Note: the PDK is modified. The flow below ran on IHP SG13G2 with a modified .lib file, in which the cells' delays, pin capacitances and power were randomly rescaled. The results are therefore not those of the original IHP SG13G2. The other PDK files (.lef, .gds, wire RC) are unchanged.

===== src/rtl/fp16_pkg.sv =====
// Shared types and constants for the binary16 adder post-normalisation stage.
package fp16_pkg;
  localparam int FP_EXP_W = 5;
  localparam int FP_MAN_W = 10;
  localparam int BIAS = (1 << (FP_EXP_W - 1)) - 1;
  localparam logic [FP_EXP_W-1:0] EXP_INF = 5'h1F;
  localparam logic [15:0] FP16_PINF = 16'h7C00;
  localparam logic [15:0] FP16_QNAN = 16'h7E00;

  typedef enum logic [2:0] {IDLE, LOAD, NORM, ROUND, DONE} state_t;
endpackage


===== src/rtl/fp_round_rne.sv =====
// Round-to-nearest-even of a normalised significand with guard/round/sticky bits.
module fp_round_rne
  import fp16_pkg::*;
#(
  parameter int EXP_W = FP_EXP_W,
  parameter int MAN_W = FP_MAN_W
) (
  input  logic [MAN_W:0] sig_i,
  input  logic [2:0]     grs_i,
  input  logic [EXP_W:0] exp_i,
  output logic [MAN_W:0] sig_o,
  output logic [EXP_W:0] exp_o,
  output logic           inexact_o
);
  localparam int SIG_W = MAN_W + 1;

  logic             up;
  logic [SIG_W:0]   sum;

  always_comb begin
    up        = grs_i[2] & (grs_i[1] | grs_i[0] | sig_i[0]);
    sum       = {1'b0, sig_i} + {{SIG_W{1'b0}}, up};
    inexact_o = |grs_i;
    // A carry out of the significand renormalises to 1.000.. with the next exponent
    if (sum[SIG_W]) begin
      sig_o = SIG_W'(1) << MAN_W;
      exp_o = exp_i + (EXP_W + 1)'(1);
    end else begin
      sig_o = sum[SIG_W-1:0];
      exp_o = exp_i;
    end
  end
endmodule


===== src/rtl/fp16_normalize_round.sv =====
// fp16 adder back end: normalise the CLA result one bit per cycle, round RNE, pack with flags.
module fp16_normalize_round
  import fp16_pkg::*;
#(
  parameter int EXP_W = FP_EXP_W,
  parameter int MAN_W = FP_MAN_W
) (
  input  logic             clk,
  input  logic             rst_n,
  input  logic             in_valid,
  output logic             in_ready,
  input  logic [MAN_W:0]   sig_sum,
  input  logic             sig_cout,
  input  logic             op_sub,
  input  logic [EXP_W-1:0] exp_in,
  input  logic             sign_in,
  input  logic [2:0]       grs_in,
  input  logic             special_in,
  input  logic [15:0]      special_val,
  output logic             out_valid,
  input  logic             out_ready,
  output logic [15:0]      result,
  output logic             overflow,
  output logic             underflow,
  output logic             inexact
);
  localparam int SIG_W = MAN_W + 1;
  localparam int XW    = EXP_W + 1;
  localparam logic [XW-1:0] EXP_MAX = XW'((1 << EXP_W) - 1);

  state_t            state_q, state_d;
  logic [SIG_W-1:0]  sig_q, sig_d;
  logic [2:0]        grs_q, grs_d;
  logic [XW-1:0]     exp_q, exp_d;
  logic              sign_q, sign_d;
  logic              special_q, special_d;
  logic              zero_q, zero_d;
  logic [15:0]       spec_val_q, spec_val_d;
  logic [15:0]       result_q, result_d;
  logic              overflow_q, overflow_d;
  logic              underflow_q, underflow_d;
  logic              inexact_q, inexact_d;

  logic              accept;
  logic              shift_en;
  logic [SIG_W-1:0]  sig_rnd;
  logic [XW-1:0]     exp_rnd;
  logic              rnd_inexact;

  assign in_ready  = (state_q == IDLE) && rst_n;
  assign accept    = in_valid && in_ready;
  assign out_valid = (state_q == DONE);
  assign result    = result_q;
  assign overflow  = overflow_q;
  assign underflow = underflow_q;
  assign inexact   = inexact_q;

  // Stop at the minimum exponent so the result lands as a subnormal
  assign shift_en = !sig_q[SIG_W-1] && (exp_q > XW'(1)) && (sig_q != '0);

  fp_round_rne #(.EXP_W(EXP_W), .MAN_W(MAN_W)) u_round (
    .sig_i     (sig_q),
    .grs_i     (grs_q),
    .exp_i     (exp_q),
    .sig_o     (sig_rnd),
    .exp_o     (exp_rnd),
    .inexact_o (rnd_inexact)
  );

  always_ff @(posedge clk or negedge rst_n) begin
    if (!rst_n) state_q <= IDLE;
    else        state_q <= state_d;
  end

  // Specials skip normalisation but still pass through ROUND, where they are packed
  always_comb begin
    state_d = state_q;
    case (state_q)
      IDLE:    if (accept) state_d = LOAD;
      LOAD:    state_d = special_q ? ROUND : NORM;
      NORM:    if (!shift_en) state_d = ROUND;
      ROUND:   state_d = DONE;
      DONE:    if (out_ready) state_d = IDLE;
      default: state_d = IDLE;
    endcase
  end

  always_comb begin
    sig_d       = sig_q;
    grs_d       = grs_q;
    exp_d       = exp_q;
    sign_d      = sign_q;
    special_d   = special_q;
    zero_d      = zero_q;
    spec_val_d  = spec_val_q;
    result_d    = result_q;
    overflow_d  = overflow_q;
    underflow_d = underflow_q;
    inexact_d   = inexact_q;
    if (accept) begin
      special_d  = special_in;
      spec_val_d = special_val;
      sign_d     = sign_in;
      exp_d      = {1'b0, exp_in};
      sig_d      = sig_sum;
      grs_d      = grs_in;
      if (!op_sub && sig_cout) begin
        sig_d = {1'b1, sig_sum[SIG_W-1:1]};
        grs_d = {sig_sum[0], grs_in[2], grs_in[1] | grs_in[0]};
        exp_d = {1'b0, exp_in} + XW'(1);
      end else if (op_sub && !sig_cout) begin
        // Borrow means the difference is negative: take magnitude, flip sign
        sig_d  = ~sig_sum + SIG_W'(1);
        sign_d = ~sign_in;
        grs_d  = '0;
      end
      zero_d = (sig_d == '0) && (grs_d == '0);
    end else if (state_q == NORM && shift_en) begin
      sig_d = {sig_q[SIG_W-2:0], grs_q[2]};
      grs_d = {grs_q[1], 1'b0, grs_q[0]};
      exp_d = exp_q - XW'(1);
    end else if (state_q == ROUND) begin
      overflow_d  = 1'b0;
      underflow_d = 1'b0;
      inexact_d   = 1'b0;
      if (special_q) begin
        result_d = spec_val_q;
      end else if (zero_q) begin
        result_d = 16'h0000;
      end else if (exp_rnd >= EXP_MAX) begin
        result_d   = {sign_q, EXP_INF, {MAN_W{1'b0}}};
        overflow_d = 1'b1;
        inexact_d  = 1'b1;
      end else begin
        result_d    = {sign_q, sig_rnd[SIG_W-1] ? exp_rnd[EXP_W-1:0] : {EXP_W{1'b0}},
                       sig_rnd[MAN_W-1:0]};
        inexact_d   = rnd_inexact;
        underflow_d = !sig_rnd[SIG_W-1] && rnd_inexact;
      end
    end
  end

  always_ff @(posedge clk or negedge rst_n) begin
    if (!rst_n) begin
      sig_q       <= '0;
      grs_q       <= '0;
      exp_q       <= '0;
      sign_q      <= 1'b0;
      special_q   <= 1'b0;
      zero_q      <= 1'b0;
      spec_val_q  <= '0;
      result_q    <= '0;
      overflow_q  <= 1'b0;
      underflow_q <= 1'b0;
      inexact_q   <= 1'b0;
    end else begin
      sig_q       <= sig_d;
      grs_q       <= grs_d;
      exp_q       <= exp_d;
      sign_q      <= sign_d;
      special_q   <= special_d;
      zero_q      <= zero_d;
      spec_val_q  <= spec_val_d;
      result_q    <= result_d;
      overflow_q  <= overflow_d;
      underflow_q <= underflow_d;
      inexact_q   <= inexact_d;
    end
  end
endmodule

===== config.mk =====
export PLATFORM = ihp-sg13g2
export DESIGN_NAME = fp16_normalize_round
export DESIGN_NICKNAME = d
export VERILOG_FILES = /design/src/rtl/fp16_pkg.sv /design/src/rtl/fp_round_rne.sv /design/src/rtl/fp16_normalize_round.sv
export SDC_FILE = /design/constraint.sdc
export NUM_CORES = 1
export LEC_CHECK = 0
export BUFFER_PORTS_ARGS = -buffer_cell sg13g2_buf_2
export CAP_MARGIN = 20
export CORE_MARGIN = 20
export CORE_UTILIZATION = 50
export DETAILED_ROUTE_END_ITERATION = 10
export GPL_TIMING_DRIVEN = 0
export LIB_FILES = /design/modified/sg13g2_stdcell_typ_1p20V_25C.lib
export PLACE_DENSITY_LB_ADDON = 0.25
export SLEW_MARGIN = 20
export SYNTH_ARGS = -nofsm -noshare
export SYNTH_HDL_FRONTEND = slang
export SYNTH_HIERARCHICAL = 1
export SYNTH_SLANG_ARGS = --single-unit

===== constraint.sdc =====
create_clock -name clk -period 3.6 [get_ports clk]
set_input_delay 0.36 -clock clk [delete_from_list [all_inputs] [get_ports clk]]
set_output_delay 0.36 -clock clk [all_outputs]
set_load 0.03 [all_outputs]

===== ihp-sg13g2_excerpts/config.mk =====
# From ihp-sg13g2/config.mk (excerpt)
# A value set with ?= is a default, which the design's own settings replace.
export DONT_USE_CELLS += \
sg13g2_lgcp_1 \
sg13g2_sighold \
sg13g2_slgcp_1 \
sg13g2_dfrbp_2
export IO_PLACER_V ?= Metal2
export IO_PLACER_H ?= Metal3
export CORE_MARGIN ?= 17.5
export PLACE_DENSITY ?= 0.65
export MIN_ROUTING_LAYER    ?= Metal2
export MAX_ROUTING_LAYER    ?= Metal5

===== ihp-sg13g2_excerpts/tech.lef =====
# From ihp-sg13g2/lef/sg13g2_tech.lef (excerpt)
LAYER Metal2
  TYPE ROUTING ;
  DIRECTION VERTICAL ;
  PITCH 0.48 ;
  WIDTH 0.20 ;
END Metal2
LAYER Metal3
  TYPE ROUTING ;
  DIRECTION HORIZONTAL ;
  PITCH 0.42 ;
  WIDTH 0.20 ;
END Metal3
LAYER Metal4
  TYPE ROUTING ;
  DIRECTION VERTICAL ;
  PITCH 0.48 ;
  WIDTH 0.20 ;
END Metal4
LAYER Metal5
  TYPE ROUTING ;
  DIRECTION HORIZONTAL ;
  PITCH 0.42 ;
  WIDTH 0.20 ;
END Metal5
# From ihp-sg13g2/lef/sg13g2_stdcell.lef (excerpt)
SITE CoreSite
  CLASS CORE ;
  SIZE 0.48 BY 3.78 ;
END CoreSite

===== ihp-sg13g2_excerpts/setRC.tcl =====
# From ihp-sg13g2/setRC.tcl (excerpt)
# kohm/um and pF/um, for estimates until the routed wires are extracted.
set_layer_rc -layer Metal2 -resistance 2.53519E-03 -capacitance 1.69121E-04
set_layer_rc -layer Metal3 -resistance 1.54329E-03 -capacitance 1.82832E-04
set_layer_rc -layer Metal4 -resistance 6.31424E-04 -capacitance 1.66454E-04
set_layer_rc -layer Metal5 -resistance 6.84051E-04 -capacitance 8.57431E-05
set_wire_rc -signal -resistance 2.07259E-03 -capacitance 1.73072E-04
set_wire_rc -clock -resistance 2.48603E-03 -capacitance 1.44812E-04

===== ihp-sg13g2_excerpts/modified/cells.lib =====
/* modified .lib (not the original values) */
/* Excerpt of the modified library that the flow read. Cells: for some kinds of gate, the type with
   the most instances after synthesis (run 1). Some cells of the worst setup path after layout (run
   1) are included. Delay tables are given for some arcs of that path, cut to the rows and columns
   near its slews and loads. Of an arc's conditions, only those that set its delay on the path are
   kept. Further tables are examples, with their first few index points only. Everything else is
   left out. */
/* /design/modified/sg13g2_stdcell_typ_1p20V_25C.lib (modified) */
library (sg13g2_stdcell_typ_1p20V_25C) {
  delay_model : table_lookup;
  capacitive_load_unit (1,pf);
  leakage_power_unit : "1pW";
  time_unit : "1ns";
  voltage_unit : "1V";
  input_threshold_pct_fall : 50;
  input_threshold_pct_rise : 50;
  nom_voltage : 1.2;
  output_threshold_pct_fall : 50;
  output_threshold_pct_rise : 50;
  slew_lower_threshold_pct_fall : 20;
  slew_lower_threshold_pct_rise : 20;
  slew_upper_threshold_pct_fall : 80;
  slew_upper_threshold_pct_rise : 80;
  power_lut_template (POWER_7x7ds1) {
    variable_1 : input_transition_time;
    variable_2 : total_output_net_capacitance;
  }
  lu_table_template (TIMING_DELAY_7x7ds1) {
    variable_1 : input_net_transition;
    variable_2 : total_output_net_capacitance;
  }
  power_lut_template (passive_POWER_7x1ds1) {
    variable_1 : input_transition_time;
  }
  cell (sg13g2_a22oi_1) {
    area : 10.8486;
    cell_leakage_power : 62.4893;
    pin (Y) {
      direction : "output";
      function : "!((A1*A2)+(B1*B2))";
      timing () {
        related_pin : "A1";
        timing_sense : negative_unate;
        timing_type : combinational;
        cell_rise (TIMING_DELAY_7x7ds1) {
          index_1 ("0.0186, 0.0966, 0.174");
          index_2 ("0.001, 0.0234");
          values ( \
            "0.0400157, 0.137307", \
            "0.0607007, 0.161953", \
            "0.0730014, 0.182468" \
          );
        }
      }
    }
    pin (A1) {
      direction : "input";
      capacitance : 0.0033519;
      rise_capacitance : 0.00332702;
      fall_capacitance : 0.00337678;
    }
    pin (A2) {
      direction : "input";
      capacitance : 0.00334335;
      rise_capacitance : 0.00339882;
      fall_capacitance : 0.00328788;
    }
    pin (B1) {
      direction : "input";
      capacitance : 0.0032809;
      rise_capacitance : 0.00342905;
      fall_capacitance : 0.00313276;
    }
    pin (B2) {
      direction : "input";
      capacitance : 0.00325662;
      rise_capacitance : 0.00332509;
      fall_capacitance : 0.00318816;
    }
  }
  cell (sg13g2_and2_1) {
    area : 9.072;
    cell_leakage_power : 99.0792;
    pin (X) {
      direction : "output";
      function : "(A*B)";
    }
    pin (A) {
      direction : "input";
      capacitance : 0.00188149;
      rise_capacitance : 0.00188283;
      fall_capacitance : 0.00188015;
    }
    pin (B) {
      direction : "input";
      capacitance : 0.00187673;
      rise_capacitance : 0.00191623;
      fall_capacitance : 0.00183723;
    }
  }
  cell (sg13g2_and3_1) {
    area : 12.7008;
    pin (X) {
      direction : "output";
      function : "(A*B*C)";
      timing () {
        related_pin : "C";
        timing_sense : positive_unate;
        timing_type : combinational;
        cell_rise (TIMING_DELAY_7x7ds1) {
          index_1 ("0.0186, 0.0966, 0.174");
          index_2 ("0.001, 0.0234");
          values ( \
            "0.0669279, 0.115911", \
            "0.0858, 0.135207", \
            "0.0993064, 0.149661" \
          );
        }
      }
    }
    pin (A) {
      direction : "input";
      capacitance : 0.00187643;
      rise_capacitance : 0.00187116;
      fall_capacitance : 0.00188169;
    }
    pin (B) {
      direction : "input";
      capacitance : 0.00186066;
      rise_capacitance : 0.00189183;
      fall_capacitance : 0.00182949;
    }
    pin (C) {
      direction : "input";
      capacitance : 0.00186664;
      rise_capacitance : 0.00190669;
      fall_capacitance : 0.00182658;
    }
  }
  cell (sg13g2_buf_1) {
    area : 7.2576;
    cell_leakage_power : 57.3648;
    pin (X) {
      direction : "output";
      function : "A";
      timing () {
        related_pin : "A";
        timing_sense : positive_unate;
        timing_type : combinational;
        cell_rise (TIMING_DELAY_7x7ds1) {
          index_1 ("0.0186, 0.0966, 0.174, 0.3294, 0.6408");
          index_2 ("0.001, 0.0234, 0.039, 0.0648, 0.108");
          values ( \
            "0.0437368, 0.101477, 0.139824, 0.203121, 0.308853", \
            "0.0730174, 0.131321, 0.16973, 0.232927, 0.338821", \
            "0.0913334, 0.150286, 0.188622, 0.251926, 0.357678", \
            "0.116959, 0.17838, 0.216644, 0.279661, 0.38529", \
            "0.151409, 0.219127, 0.257063, 0.320001, 0.425236" \
          );
        }
      }
    }
    pin (A) {
      direction : "input";
      capacitance : 0.00248973;
      rise_capacitance : 0.002522;
      fall_capacitance : 0.00245746;
    }
  }
  cell (sg13g2_buf_2) {
    area : 9.072;
    pin (X) {
      direction : "output";
      function : "A";
      timing () {
        related_pin : "A";
        timing_sense : positive_unate;
        timing_type : combinational;
        cell_rise (TIMING_DELAY_7x7ds1) {
          index_1 ("0.0186, 0.0966");
          index_2 ("0.001, 0.0468, 0.078");
          values ( \
            "0.0493401, 0.111058, 0.149571", \
            "0.0822874, 0.144956, 0.183427" \
          );
        }
      }
    }
    pin (A) {
      direction : "input";
      capacitance : 0.00288119;
      rise_capacitance : 0.0029293;
      fall_capacitance : 0.00283307;
    }
  }
  cell (sg13g2_buf_4) {
    area : 14.5152;
    pin (X) {
      direction : "output";
      function : "A";
      timing () {
        related_pin : "A";
        timing_sense : positive_unate;
        timing_type : combinational;
        cell_rise (TIMING_DELAY_7x7ds1) {
          index_1 ("0.0186, 0.0966, 0.174, 0.3294");
          index_2 ("0.001, 0.0936, 0.156");
          values ( \
            "0.0623592, 0.128895, 0.167635", \
            "0.0990546, 0.166632, 0.205169", \
            "0.125021, 0.194774, 0.233163", \
            "0.163694, 0.238169, 0.275587" \
          );
        }
      }
    }
    pin (A) {
      direction : "input";
      capacitance : 0.00407237;
      rise_capacitance : 0.00424512;
      fall_capacitance : 0.00389962;
    }
  }
  cell (sg13g2_dfrbpq_1) {
    area : 48.9888;
    cell_leakage_power : 285.889;
    pin (Q) {
      direction : "output";
      function : "IQ";
      timing () {
        related_pin : "CLK";
        timing_sense : non_unate;
        timing_type : rising_edge;
        cell_rise (TIMING_DELAY_7x7ds1) {
          index_1 ("0.0186, 0.0966");
          index_2 ("0.001, 0.0234, 0.039");
          values ( \
            "0.106292, 0.150658, 0.180113", \
            "0.13184, 0.176597, 0.206131" \
          );
        }
      }
    }
    pin (CLK) {
      direction : "input";
      capacitance : 0.00235423;
      rise_capacitance : 0.00252395;
      fall_capacitance : 0.00215622;
      internal_power () {
        rise_power (passive_POWER_7x1ds1) {
          index_1 ("0.0186, 0.0966");
          values ( \
            "0.0192214, 0.0185493" \
          );
        }
      }
    }
    pin (D) {
      direction : "input";
      capacitance : 0.00120668;
      rise_capacitance : 0.0011981;
      fall_capacitance : 0.00121526;
    }
    pin (RESET_B) {
      direction : "input";
      capacitance : 0.00432366;
      rise_capacitance : 0.0043321;
      fall_capacitance : 0.00431662;
    }
    ff (IQ,IQN) {
      clear : "RESET_B'";
      clocked_on : "CLK";
      next_state : "D";
    }
  }
  cell (sg13g2_inv_1) {
    area : 5.4432;
    cell_leakage_power : 34.0217;
    pin (Y) {
      direction : "output";
      function : "!(A)";
      timing () {
        related_pin : "A";
        timing_sense : negative_unate;
        timing_type : combinational;
        cell_rise (TIMING_DELAY_7x7ds1) {
          index_1 ("0.0186, 0.0966");
          index_2 ("0.001, 0.0234");
          values ( \
            "0.0236494, 0.0976314", \
            "0.0458084, 0.146486" \
          );
        }
      }
    }
    pin (A) {
      direction : "input";
      capacitance : 0.0031542;
      rise_capacitance : 0.00321112;
      fall_capacitance : 0.00309728;
    }
  }
  cell (sg13g2_mux2_1) {
    area : 18.144;
    cell_leakage_power : 110.853;
    pin (X) {
      direction : "output";
      function : "(!S*A0)+(S*A1)";
      timing () {
        related_pin : "S";
        timing_sense : negative_unate;
        timing_type : combinational;
        when : "(A0 * !A1)";
        cell_fall (TIMING_DELAY_7x7ds1) {
          index_1 ("0.174, 0.3294");
          index_2 ("0.001, 0.0234, 0.039");
          values ( \
            "0.191333, 0.256561, 0.292595", \
            "0.221544, 0.286865, 0.3228" \
          );
        }
      }
      internal_power () {
        related_pin : "S";
        rise_power (POWER_7x7ds1) {
          index_1 ("0.0186, 0.0966, 0.174");
          index_2 ("0.001, 0.0234, 0.039");
          values ( \
            "0.0151582, 0.0157938, 0.0158397", \
            "0.0150057, 0.015609, 0.0157066", \
            "0.0149536, 0.0154387, 0.0155416" \
          );
        }
      }
    }
    pin (A0) {
      direction : "input";
      capacitance : 0.00305861;
      rise_capacitance : 0.00310531;
      fall_capacitance : 0.00301189;
    }
    pin (A1) {
      direction : "input";
      capacitance : 0.00317307;
      rise_capacitance : 0.00321959;
      fall_capacitance : 0.00312655;
    }
    pin (S) {
      direction : "input";
      capacitance : 0.00555534;
      rise_capacitance : 0.00560625;
      fall_capacitance : 0.00550443;
    }
  }
  cell (sg13g2_nand2_1) {
    area : 7.2576;
    cell_leakage_power : 47.9349;
    pin (Y) {
      direction : "output";
      function : "!(A*B)";
      timing () {
        related_pin : "A";
        timing_sense : negative_unate;
        timing_type : combinational;
        cell_rise (TIMING_DELAY_7x7ds1) {
          index_1 ("0.0186, 0.0966, 0.174");
          index_2 ("0.001, 0.0234");
          values ( \
            "0.0211277, 0.0807801", \
            "0.0406462, 0.120447", \
            "0.0503867, 0.151876" \
          );
        }
      }
      internal_power () {
        related_pin : "B";
        rise_power (POWER_7x7ds1) {
          index_1 ("0.0186, 0.0966");
          index_2 ("0.001, 0.0234");
          values ( \
            "0.00209078, 0.00224892", \
            "0.00192727, 0.00210301" \
          );
        }
      }
    }
    pin (A) {
      direction : "input";
      capacitance : 0.0024819;
      rise_capacitance : 0.00251777;
      fall_capacitance : 0.00244603;
    }
    pin (B) {
      direction : "input";
      capacitance : 0.00256118;
      rise_capacitance : 0.00266259;
      fall_capacitance : 0.00245977;
    }
  }
  cell (sg13g2_nor2_1) {
    area : 7.2576;
    cell_leakage_power : 38.1448;
    pin (Y) {
      direction : "output";
      function : "!(A+B)";
    }
    pin (A) {
      direction : "input";
      capacitance : 0.00234132;
      rise_capacitance : 0.00231938;
      fall_capacitance : 0.00236327;
    }
    pin (B) {
      direction : "input";
      capacitance : 0.00224768;
      rise_capacitance : 0.00230443;
      fall_capacitance : 0.00219091;
    }
  }
  cell (sg13g2_nor2b_1) {
    area : 9.072;
    pin (Y) {
      direction : "output";
      function : "!(A+!B_N)";
      timing () {
        related_pin : "B_N";
        timing_sense : positive_unate;
        timing_type : combinational;
        cell_rise (TIMING_DELAY_7x7ds1) {
          index_1 ("0.0186, 0.0966, 0.174");
          index_2 ("0.001, 0.0234, 0.039");
          values ( \
            "0.0546369, 0.154431, 0.222675", \
            "0.080126, 0.180109, 0.248563", \
            "0.0965116, 0.196632, 0.265061" \
          );
        }
      }
    }
    pin (A) {
      direction : "input";
      capacitance : 0.00225108;
      rise_capacitance : 0.00230798;
      fall_capacitance : 0.00219418;
    }
    pin (B_N) {
      direction : "input";
      capacitance : 0.00174477;
      rise_capacitance : 0.00176802;
      fall_capacitance : 0.00172152;
    }
  }
  cell (sg13g2_o21ai_1) {
    area : 9.072;
    cell_leakage_power : 87.3816;
    pin (Y) {
      direction : "output";
      function : "!((A1+A2)*B1)";
      timing () {
        related_pin : "A1";
        timing_sense : negative_unate;
        timing_type : combinational;
        cell_rise (TIMING_DELAY_7x7ds1) {
          index_1 ("0.0186, 0.0966, 0.174");
          index_2 ("0.001, 0.0234");
          values ( \
            "0.0494627, 0.165484", \
            "0.0705577, 0.189464", \
            "0.0842742, 0.209986" \
          );
        }
      }
    }
    pin (A1) {
      direction : "input";
      capacitance : 0.00269724;
      rise_capacitance : 0.00277134;
      fall_capacitance : 0.00262314;
    }
    pin (A2) {
      direction : "input";
      capacitance : 0.00267248;
      rise_capacitance : 0.00282203;
      fall_capacitance : 0.00252293;
    }
    pin (B1) {
      direction : "input";
      capacitance : 0.0025677;
      rise_capacitance : 0.0026397;
      fall_capacitance : 0.00249571;
    }
  }
  cell (sg13g2_or2_1) {
    area : 9.072;
    cell_leakage_power : 58.5964;
    pin (X) {
      direction : "output";
      function : "(A+B)";
      timing () {
        related_pin : "A";
        timing_sense : positive_unate;
        timing_type : combinational;
        cell_rise (TIMING_DELAY_7x7ds1) {
          index_1 ("0.0186, 0.0966");
          index_2 ("0.001, 0.0234, 0.039");
          values ( \
            "0.064258, 0.139469, 0.188982", \
            "0.106625, 0.182432, 0.232006" \
          );
        }
      }
    }
    pin (A) {
      direction : "input";
      capacitance : 0.00190094;
      rise_capacitance : 0.00189366;
      fall_capacitance : 0.00190821;
    }
    pin (B) {
      direction : "input";
      capacitance : 0.00176878;
      rise_capacitance : 0.0018087;
      fall_capacitance : 0.00172886;
    }
  }
  cell (sg13g2_xnor2_1) {
    area : 14.5152;
    cell_leakage_power : 153.866;
    pin (Y) {
      direction : "output";
      function : "!(A^B)";
      timing () {
        related_pin : "A";
        timing_sense : non_unate;
        timing_type : combinational;
        cell_rise (TIMING_DELAY_7x7ds1) {
          index_1 ("0.0186, 0.0966");
          index_2 ("0.001, 0.0234");
          values ( \
            "0.0571159, 0.195736", \
            "0.0860347, 0.229512" \
          );
        }
      }
    }
    pin (A) {
      direction : "input";
      capacitance : 0.00416012;
      rise_capacitance : 0.00418469;
      fall_capacitance : 0.00413556;
    }
    pin (B) {
      direction : "input";
      capacitance : 0.00376535;
      rise_capacitance : 0.00378111;
      fall_capacitance : 0.00374959;
    }
  }
}

# results with the modified .lib
The excerpt's cells in the synthesized netlist (run 1)
{"cell": "dfrbpq_1", "n": 61, "area_um2": 2988.3}
{"cell": "nand2_1", "n": 50, "area_um2": 362.9}
{"cell": "o21ai_1", "n": 39, "area_um2": 353.8}
{"cell": "a22oi_1", "n": 32, "area_um2": 347.2}
{"cell": "xnor2_1", "n": 22, "area_um2": 319.3}
{"cell": "nor2_1", "n": 21, "area_um2": 152.4}
{"cell": "mux2_1", "n": 20, "area_um2": 362.9}
{"cell": "buf_1", "n": 14, "area_um2": 101.6}
{"cell": "inv_1", "n": 13, "area_um2": 70.8}
{"cell": "nor2b_1", "n": 10, "area_um2": 90.7}
{"cell": "and2_1", "n": 5, "area_um2": 45.4}
{"cell": "buf_4", "n": 4, "area_um2": 58.1}
{"cell": "and3_1", "n": 4, "area_um2": 50.8}
{"cell": "or2_1", "n": 4, "area_um2": 36.3}
{"cell": "buf_2", "n": 3, "area_um2": 27.2}
{"cell": "other types (20)", "n": 118, "area_um2": 1375.3}
{"cell": "total", "n": 420, "area_um2": 6742.9}

Worst setup path after layout (run 1), arc by arc
With extracted wires. A load is pins plus wire; the timer also models wire resistance, so a delay can differ from the table's value at that load.
{"block": "layout_path_start", "kind": "input to register", "port_arrival_ns": 0.3600}
{"cell": "buf_2", "arc": "A -> X", "edges": "rise -> rise", "wire_delay_in_ns": 0.0000, "input_slew_ns": 0.0001, "fanout": 2, "load_pF": 0.0154, "arc_delay_ns": 0.0607, "t_out_ns": 0.4207}
{"cell": "buf_1", "arc": "A -> X", "edges": "rise -> rise", "wire_delay_in_ns": 0.0003, "input_slew_ns": 0.0359, "fanout": 4, "load_pF": 0.0199, "arc_delay_ns": 0.0989, "t_out_ns": 0.5199}
{"cell": "buf_1", "arc": "A -> X", "edges": "rise -> rise", "wire_delay_in_ns": 0.0002, "input_slew_ns": 0.0779, "fanout": 8, "load_pF": 0.0538, "arc_delay_ns": 0.1980, "t_out_ns": 0.7181}
{"cell": "buf_1", "arc": "A -> X", "edges": "rise -> rise", "wire_delay_in_ns": 0.0015, "input_slew_ns": 0.1969, "fanout": 8, "load_pF": 0.0459, "arc_delay_ns": 0.2092, "t_out_ns": 0.9288}
{"cell": "nor2b_1", "arc": "B_N -> Y", "edges": "rise -> rise", "wire_delay_in_ns": 0.0007, "input_slew_ns": 0.1692, "fanout": 2, "load_pF": 0.0053, "arc_delay_ns": 0.1146, "t_out_ns": 1.0441}
{"cell": "and3_1", "arc": "C -> X", "edges": "rise -> rise", "wire_delay_in_ns": 0.0000, "input_slew_ns": 0.0497, "fanout": 2, "load_pF": 0.0210, "arc_delay_ns": 0.1180, "t_out_ns": 1.1621}
{"cell": "buf_4", "arc": "A -> X", "edges": "rise -> rise", "wire_delay_in_ns": 0.0005, "input_slew_ns": 0.0657, "fanout": 3, "load_pF": 0.0271, "arc_delay_ns": 0.1032, "t_out_ns": 1.2658}
{"cell": "buf_1", "arc": "A -> X", "edges": "rise -> rise", "wire_delay_in_ns": 0.0004, "input_slew_ns": 0.0387, "fanout": 8, "load_pF": 0.0582, "arc_delay_ns": 0.1939, "t_out_ns": 1.4601}
{"cell": "buf_4", "arc": "A -> X", "edges": "rise -> rise", "wire_delay_in_ns": 0.0004, "input_slew_ns": 0.2125, "fanout": 3, "load_pF": 0.0190, "arc_delay_ns": 0.1483, "t_out_ns": 1.6088}
{"cell": "buf_1", "arc": "A -> X", "edges": "rise -> rise", "wire_delay_in_ns": 0.0002, "input_slew_ns": 0.0386, "fanout": 8, "load_pF": 0.0722, "arc_delay_ns": 0.2272, "t_out_ns": 1.8362}
{"cell": "mux2_1", "arc": "S -> X", "edges": "rise -> fall", "wire_delay_in_ns": 0.0025, "input_slew_ns": 0.2621, "fanout": 1, "load_pF": 0.0045, "arc_delay_ns": 0.2186, "t_out_ns": 2.0573}
{"block": "layout_capture", "arrival_ns": 2.0573, "required_time_ns": 3.8161, "slack_ns": 1.7588}

# results with the modified .lib
==> flow_summary.toml, run 1 <==
[sta]
tns_ps = 0
final_hold_viol_count = 0
hold_slack_ps = 177
rsz0062_at_grt = "false"
fin_skew_ps = 6.70
worstMarginPinSlew_ps = 262
finalSetupViolCount = 0
slew-limit-headroom_pct = 89.5
max_freq_mhz = 543
slew_violations = 0
fanout_violations = 1
period_share_pct = 51.1
finalCriticalPeriod_ps = 1840

[setup_path]
cp_slowest_stage_delay_ps = 230
path_depth = 11
critical_path_buf_inv_count = 8
r2r_cells = 12
start_kind = "input port"
reg2reg_slack_ps = 1860
cpMaxStageDelayCell = "buf_1"
path_cells = "buf_2 > buf_1 > buf_1 > buf_1 > nor2b_1 > and3_1 > buf_4 > buf_1 > buf_4 > buf_1 > mux2_1"
cpLargestDelayFamily = "buffers and inverters"
critPathRequiredTime_ps = 3820
path_class = "in -> reg"
crit_arrival_ps = 2060
cpMostUsedCell = "buf_1"
cp-end-kind = "flip-flop"
path_max_fanout = 8

[routing]
drc = 0
postRouteAntennaNets = 0
routed_via_density = 6.44
vias = 3456
wire_per_inst_um = 26.9
drtIter0Drc = 228
dr_wl_metal4_um = 680
drt-total-wl_um = 14400
first_pass_iters = 4
metal2_length_um = 7530
dr_wl_metal3_um = 6230

[layout]
area_growth_pct = 18.3
final_layout_size_suffix_gt1_share_pct = 19.6
diodes = 0
multi_input_area_sq_um = 3440
fillerInstances = 712
fin_nets = 579
ff_latch_area_sq_um = 2990

[die]
dieArea_sq_um = 24400
coreArea_sq_um = 13100
nWellTaps = 0
die_x_um = 156
die_h_um = 156
io_pins = 64
start_util_pct = 51.4
fp-row-count = 30

[logic_synthesis]
ys.flop_type = "dfrbpq_1"
yosysWarnings = 4
syn-instance-count = 420
ys_seq_elements = 61
avgSynthCellArea_sq_um = 16.1
syn-cell-area_sq_um = 6740
ys_seq_area_share_pct = 44.3
synth_cell_types = 35
synth_fp_nets = 463

[cts]
postCtsSetupRepairBufs = 0
cts_made_buffers = 17
cts_tree = "built"
clkTransAtPathRegs_ps = 30
cts_buffer_depth = 2
clk_latency_ps = 300
cts_sinks = 61
cts-resized-gates = 0
cts_hold_buf = 0
htreeDepth = 4
clockRootBuffer = "buf_4"

[status]
violations = "max-fanout violations"
status = "complete, but fails checks"

[pwr]
power_w = 0.00398
cellPowerDensity_nw_per_um2 = 499
leakagePower_nw = 277
ir_drop_uv = 8380

[global_route]
grt-ovfl-total = 0
grt_use_total_pct = 8.24
grt_pass1_wl_um = 22700
grt_pass1_vias = 3576
grt_max_degree = 17
antenna_found_initial = 0

[placed_design]
io_buffers = 63
dp_hpwl_um = 11500
finalWeightedCongestion = 0.528

[worst_hold_path]
whs_path_depth = 2
hold_class = "in -> reg"

[run]
maxCapViolations = 0
==> cell usage in the layout (no fill, tap or decap), drive strengths merged, types with 15 or more instances in the layout <==
cell type / instances
inv: 15
buf: 140
dfrbpq: 61
mux2: 22
nor2: 21
nand3: 21
a22oi: 32
o21ai: 39
xnor2: 22
a21oi: 27
nand2: 51
==> area by class of cell <==
class                           instances  area share [%]
Multi-Input combinational cell        321            43.1
Clock buffer                           20            5.19
Sequential cell                        61            37.5
Inverter                               15            1.07
Timing Repair Buffer                   97            10.3
Buffer                                 23            2.93
==> synth_stat cells, types with 6 or more instances <==
library cell,number,share of area [%]
a21oi_1,27,3.6
a22oi_1,32,5.1
buf_1,14,1.5
dfrbpq_1,61,44
inv_1,13,1.0
mux2_1,20,5.4
nand2_1,50,5.4
nand2b_1,6,0.81
nand3_1,21,2.8
nand4_1,8,1.3
nor2_1,21,2.3
nor2b_1,10,1.3
nor3_1,9,1.2
nor4_2,7,2.3
o21ai_1,39,5.2
xnor2_1,22,4.7
xor2_1,11,2.4
==> through the flow <==
step | utilization [%] | instances | setup slack [ps] | instance area (sq um)
floorplan | - | 420 | 2350 | 6740
global placement | 55.8 | 483 | 1890 | 7320
detailed placement | 57.6 | 517 | 1440 | 7560
CTS | 60.8 | 537 | 1760 | 7980
global route | 60.8 | 537 | 1670 | 7980
finish | 60.8 | 537 | 1760 | 7980
==> cells by family (layout without fill, tap and decap cells) <==
kind of cell,after synthesis,in the layout,share of synthesized area [%]
DFF,61,61,44.3
AOI/OAI and AO/OA,105,105,15.4
and+or+nand+nor,161,161,22.4
muxes,22,22,5.97
xor gates and xnor gates,33,33,7.10
buffers and inverters,38,155,4.74
==> sequential cells by signal, indices dropped and copies added (netlist names), 3 cells and up <==
| register | count |
|---|---|
| exp_q | 6 |
| grs_q | 3 |
| result | 16 |
| sig_q | 11 |
| spec_val_q | 16 |
| state_q | 3 |
==> path summary, 6_finish.rpt <==
check                                            from                          to
worst max-delay path                            rst_n  spec_val_q[11]$_DFFE_PN0P_
worst min-delay path                        out_ready      state_q[2]$_DFFE_PN0P_
worst max register to register   sig_q[0]$_DFFE_PN0P_       result[4]$_DFFE_PN0P_
worst min register to register  result[5]$_DFFE_PN0P_       result[5]$_DFFE_PN0P_
max in group asynchronous                       rst_n   spec_val_q[0]$_DFFE_PN0P_
min in group asynchronous                       rst_n       underflow$_DFFE_PN0P_
==> report_power, final <==
group / total [W] / switching [W] / internal (W)
Clock: 0.000562 / 0.000182 / 0.000380
Combinational: 0.000936 / 0.000453 / 0.000483
Sequential: 0.00248 / 0.000163 / 0.00232
==> per-layer routing <==
| layer | vias up | share of wire [%] | track usage, % |
|---|---|---|---|
| Metal5 | - | 0 | 0 |
| Metal4 | 0 | 4.7 | 0.114 |
| Metal3 | 95 | 43 | 12.6 |
| Metal2 | 1577 | 52 | 21.3 |
| Metal1 | 1784 | - | - |
Note: power is estimated with default switching activity, not from simulation.
==> run 2: changes to the inputs <==
clock period = 1.6 ns   (was 3.6 ns; I/O delays follow)
# results with the modified .lib
==> flow_summary.toml, run 2 (same netlist as run 1, synthesis figures left out) <==
[routing]
routed_via_density = 6.48
drtIter0Drc = 239
vias = 3500
postRouteAntennaNets = 0
first_pass_iters = 4
drc = 0
drt-total-wl_um = 14500
wire_per_inst_um = 26.8

[die]
start_util_pct = 51.4
fp-row-count = 30
io_pins = 64
die_h_um = 156
dieArea_sq_um = 24400
die_x_um = 156
coreArea_sq_um = 13100
nWellTaps = 0

[run]
maxCapViolations = 0

[placed_design]
dp_cells = 517
dp_hpwl_um = 11500
finalWeightedCongestion = 0.528
io_buffers = 63
dp_slack_ps = -357

[sta]
finalSetupViolCount = 0
max_freq_mhz = 688
final_hold_viol_count = 0
setup_ws_ps = 147
finalCriticalPeriod_ps = 1450
tns_ps = 0
rsz0062_at_grt = "false"
slew-limit-headroom_pct = 91.6
fin_skew_ps = 2.44
fanout_violations = 1
period_share_pct = 90.8
worstMarginPinSlew_ps = 210
slew_violations = 0

[setup_path]
path_class = "reg -> reg"
cp-endpoint = "result[4]$_DFFE_PN0P_"
r2r_start = "grs_q[2]$_DFFE_PN0P_"
crit_arrival_ps = 1660
start_kind = "flip-flop"
r2r_cells = 13
r2r_end = "result[4]$_DFFE_PN0P_"
cp-end-kind = "flip-flop"
critPathRequiredTime_ps = 1810
startpoint = "grs_q[2]$_DFFE_PN0P_"
reg2reg_slack_ps = 150
path_max_fanout = 8

[global_route]
metal3_usage_pct = 12.6
grt_pass1_vias = 3593
antenna_found_initial = 0
grtUsagemetal2_pct = 21.4
grt-ovfl-total = 0
top_usage_layer = "Metal2"
grt_pass1_wl_um = 22800
grtUsagemetal4_pct = 0.114
grt_use_total_pct = 8.26
grt_max_degree = 17

[worst_hold_path]
hold_class = "in -> reg"

[pwr]
cellPowerDensity_nw_per_um2 = 1120
leakagePower_nw = 275
ir_drop_uv = 18900

[layout]
final_cells = 540
layout_common_cells = "buf_2 (73), dfrbpq_1 (61), nand2_1 (50)"
final_common_cell = "buf_2"
diodes = 0
fillerInstances = 699
area_growth_pct = 19.3
final_layout_size_suffix_gt1_share_pct = 21.3
fin_nets = 582

[status]
status = "complete, but fails checks"
violations = "max-fanout violations"

[cts]
cts_buffer_depth = 2
cts_sinks = 61
htreeDepth = 4
clockRootBuffer = "buf_4"
cts_made_buffers = 17
clk_latency_ps = 290
clkTransAtPathRegs_ps = 30
cts_tree = "built"
-- run 2: cell types whose count changed in the layout (fill, tap and decap cells not counted), sizes merged --
cell,delta
dlygate4sd3,+1
buf,+2
-- run 2: routing by layer --
metal   up-vias  share of wire [%]  wire [um]
Metal1     1789                  -          -
Metal2     1612                 53       7660
Metal3       99                 43       6270
Metal4        0                3.8        543
Metal5        -                  0          0
-- run 2: layout make-up --
cell class | instances | area, sq um | area share [%]
inverters | 15 | 85.3 | 1.06
flip-flops and latches | 61 | 2990 | 37.1
multi-input cells | 321 | 3450 | 42.9
plain buffers | 23 | 236 | 2.93
clock buffers | 20 | 414 | 5.14
repair buffers | 100 | 867 | 10.8
-- run 2: worst max-delay path: stages, from the launching register on --
cell and delay (ps):
dfrbpq_1 120, buf_2 100, nand4_1 110, buf_2 100, nor4_2 140, nand3_1 120, xnor2_1 120, and4_1 70
a21o_1 100, nor3_2 70, buf_2 90, buf_4 100, a22oi_1 50, o21ai_1 70
-- run 2: metrics by stage --
step / hold WS [ps] / cell area, sq um / util [%] / power [W]
after floorplan: 178 / 6740 / - / 0.00701
after global placement: 187 / 7320 / 55.8 / 0.00756
after detailed placement: 192 / 7560 / 57.6 / 0.00771
after CTS: 17.2 / 8020 / 61.2 / 0.00899
after global routing: 3.38 / 8050 / 61.3 / 0.00931
final: 26.9 / 8050 / 61.3 / 0.00898
-- run 2: worst min path at each step --
stage	end	slack [ps]	start	cells past startpoint
2_1_floorplan	state_q[1]$_DFFE_PN0P_	180	state_q[2]$_DFFE_PN0P_	1
3_3_place_gp	grs_q[0]$_DFFE_PN0P_	190	grs_q[0]$_DFFE_PN0P_	2
3_5_place_dp	result[9]$_DFFE_PN0P_	190	result[9]$_DFFE_PN0P_	2
4_1_cts	spec_val_q[3]$_DFFE_PN0P_	20	special_val[3]	2
5_1_grt	special_q$_DFFE_PN0P_	3	special_in	2
6_report	spec_val_q[2]$_DFFE_PN0P_	30	special_val[2]	2
-- run 2: report_power, final --
group | internal (W) | switching [W] | total (W)
Clock | 0.000855 | 0.000407 | 0.00126
Combinational | 0.00111 | 0.00103 | 0.00214
Sequential | 0.00521 | 0.000373 | 0.00558
-- run 2: timing repair --
item / in CTS / in global routing
hold buffers: 1 / 0
endpoints found under the setup margin: 16 / 22
pin swaps: 1 / 1
endpoints found under the hold margin: 1 / 0
setup buffers: 2 / 0
resized for setup: 3 / 7
==> run 3: changes to the inputs <==
GPL_TIMING_DRIVEN = not set   (was 0)
# results with the modified .lib
==> flow_summary.toml, run 3 (same netlist as run 1, synthesis figures left out) <==
[setup_path]
r2r_start = "sig_q[2]$_DFFE_PN0P_"
start_kind = "flip-flop"
critPathRequiredTime_ps = 1810
cpLargestDelayFamily = "simple AND/OR/NAND/NOR gates"
cp_slowest_stage_delay_ps = 190
path_cells = "nand4_1 > nor4_2 > nand3_1 > xnor2_1 > and4_1 > a21o_1 > nor3_1 > buf_2 > a22oi_1 > o21ai_1"
r2r_end = "result[3]$_DFFE_PN0P_"
cp-end-kind = "flip-flop"
critical_path_buf_inv_count = 1
cpMaxStageDelayCell = "nor4_2"
path_class = "reg -> reg"
reg2reg_slack_ps = 120
crit_arrival_ps = 1690
path_max_fanout = 7
r2r_cells = 10

[die]
die_x_um = 156
coreArea_sq_um = 13100
io_pins = 64
nWellTaps = 0
dieArea_sq_um = 24400
start_util_pct = 51.4
fp-row-count = 30
die_h_um = 156

[pwr]
ir_drop_uv = 17000
cellPowerDensity_nw_per_um2 = 1120
leakagePower_nw = 286

[global_route]
grt_pass1_vias = 3539
grt-ovfl-total = 0
grt_use_total_pct = 7.78
antenna_found_initial = 0
grt_pass1_wl_um = 21600
grt_max_degree = 17

[routing]
first_pass_iters = 6
routed_via_density = 6.40
vias = 3380
routed.top_layer = "Metal4"
dr_wl_metal4_um = 432
drtIter0Drc = 199
postRouteAntennaNets = 0
metal2_length_um = 6990
drc = 0
wire_per_inst_um = 25.4
drt-total-wl_um = 13400
dr_wl_metal3_um = 6000

[cts]
clkTransAtPathRegs_ps = 30
clk_latency_ps = 300
htreeDepth = 4
clockRootBuffer = "buf_4"
cts_made_buffers = 17
cts_sinks = 61
cts_tree = "built"
cts_buffer_depth = 2

[sta]
finalCriticalPeriod_ps = 1480
setup_ws_ps = 120
slew-limit-headroom_pct = 89.0
tns_ps = 0
fin_skew_ps = 6.68
finalSetupViolCount = 0
worstMarginPinSlew_ps = 277
fanout_violations = 1
period_share_pct = 92.5
slew_violations = 0
final_hold_viol_count = 0
max_freq_mhz = 676

[worst_hold_path]
whs_path_depth = 2
hold_class = "in -> reg"
hold_path_end = "spec_val_q[6]$_DFFE_PN0P_"
hp-start = "special_val[6]"

[status]
violations = "max-fanout violations"
status = "complete, but fails checks"

[layout]
final_common_cell = "buf_2"
fin_nets = 570
diodes = 0
final_layout_size_suffix_gt1_share_pct = 18.4
final_cells = 528
area_growth_pct = 17.1
final_area_sq_um = 7900
layout_common_cells = "buf_2 (64), dfrbpq_1 (61), nand2_1 (50)"

[placed_design]
placed_cell_area_sq_um = 7380
dp_cells = 501
dp_hpwl_um = 10500
finalWeightedCongestion = 0.530
dp_slack_ps = 112
io_buffers = 63

[run]
maxCapViolations = 0
run 3: cell count changes in the layout (fill, tap and decap cells not counted), sizes merged:
cell	previous run	this run
buf	142	125
dlygate4sd3	1	6
run 3: worst max path at each step:
stage                               startpoint                     to  slack, ps  cells past startpoint
after global routing      sig_q[2]$_DFFE_PN0P_  result[5]$_DFFE_PN0P_         -8                     10
final                     sig_q[2]$_DFFE_PN0P_  result[3]$_DFFE_PN0P_        120                     10
after floorplan           sig_q[1]$_DFFE_PN0P_  result[0]$_DFFE_PN0P_        350                     10
after detailed placement  sig_q[1]$_DFFE_PN0P_  result[2]$_DFFE_PN0P_        110                     10
after CTS                 sig_q[1]$_DFFE_PN0P_  result[3]$_DFFE_PN0P_        110                     10
after global placement    sig_q[1]$_DFFE_PN0P_  result[3]$_DFFE_PN0P_        180                     10
run 3: cell type report:
cell class	instances	area [sq um]
multi-input cells	321	3440
clock buffers	20	414
flip-flops and latches	61	2990
repair buffers	111	976
fillers	711	5220
inverters	15	85.3
run 3: timing repair:
action | in CTS | in global routing
setup buffers | 0 | 1
hold endpoints to repair | 2 | 4
resized for setup | 0 | 0
hold buffers | 2 | 4
setup endpoints to repair | 0 | 7
run 3: metrics by stage:
stage	total power (W)	utilization [%]	hold WS (ps)
6_report	0.00887	60.2	25.8
5_1_grt	0.00922	60.2	0.766
4_1_cts	0.00889	59.7	10.8
3_5_place_dp	0.00763	56.3	190
3_3_place_gp	0.00756	56.3	188
2_1_floorplan	0.00701	-	178
run 3: power breakdown:
| part | internal, W | total [W] | switching (W) |
|---|---|---|---|
| clock | 0.000856 | 0.00126 | 0.000405 |
| sequential | 0.00521 | 0.00558 | 0.000374 |
| combinational | 0.00105 | 0.00203 | 0.000981 |
| total | 0.00711 | 0.00887 | 0.00176 |
run 3: worst reg2reg max path, stage delays in order (launching register included):
cell and delay, ps:
dfrbpq_1 160, nand4_1 180, nor4_2 190, nand3_1 110, xnor2_1 130, and4_1 70
a21o_1 100, nor3_1 190, buf_2 160, a22oi_1 50, o21ai_1 60
run 3: metal layers:
layer	global-route usage, %	up-vias
Metal1	-	1757
Metal2	19.7	1550
Metal3	12.1	73
Metal4	0.190	0
Metal5	0	-
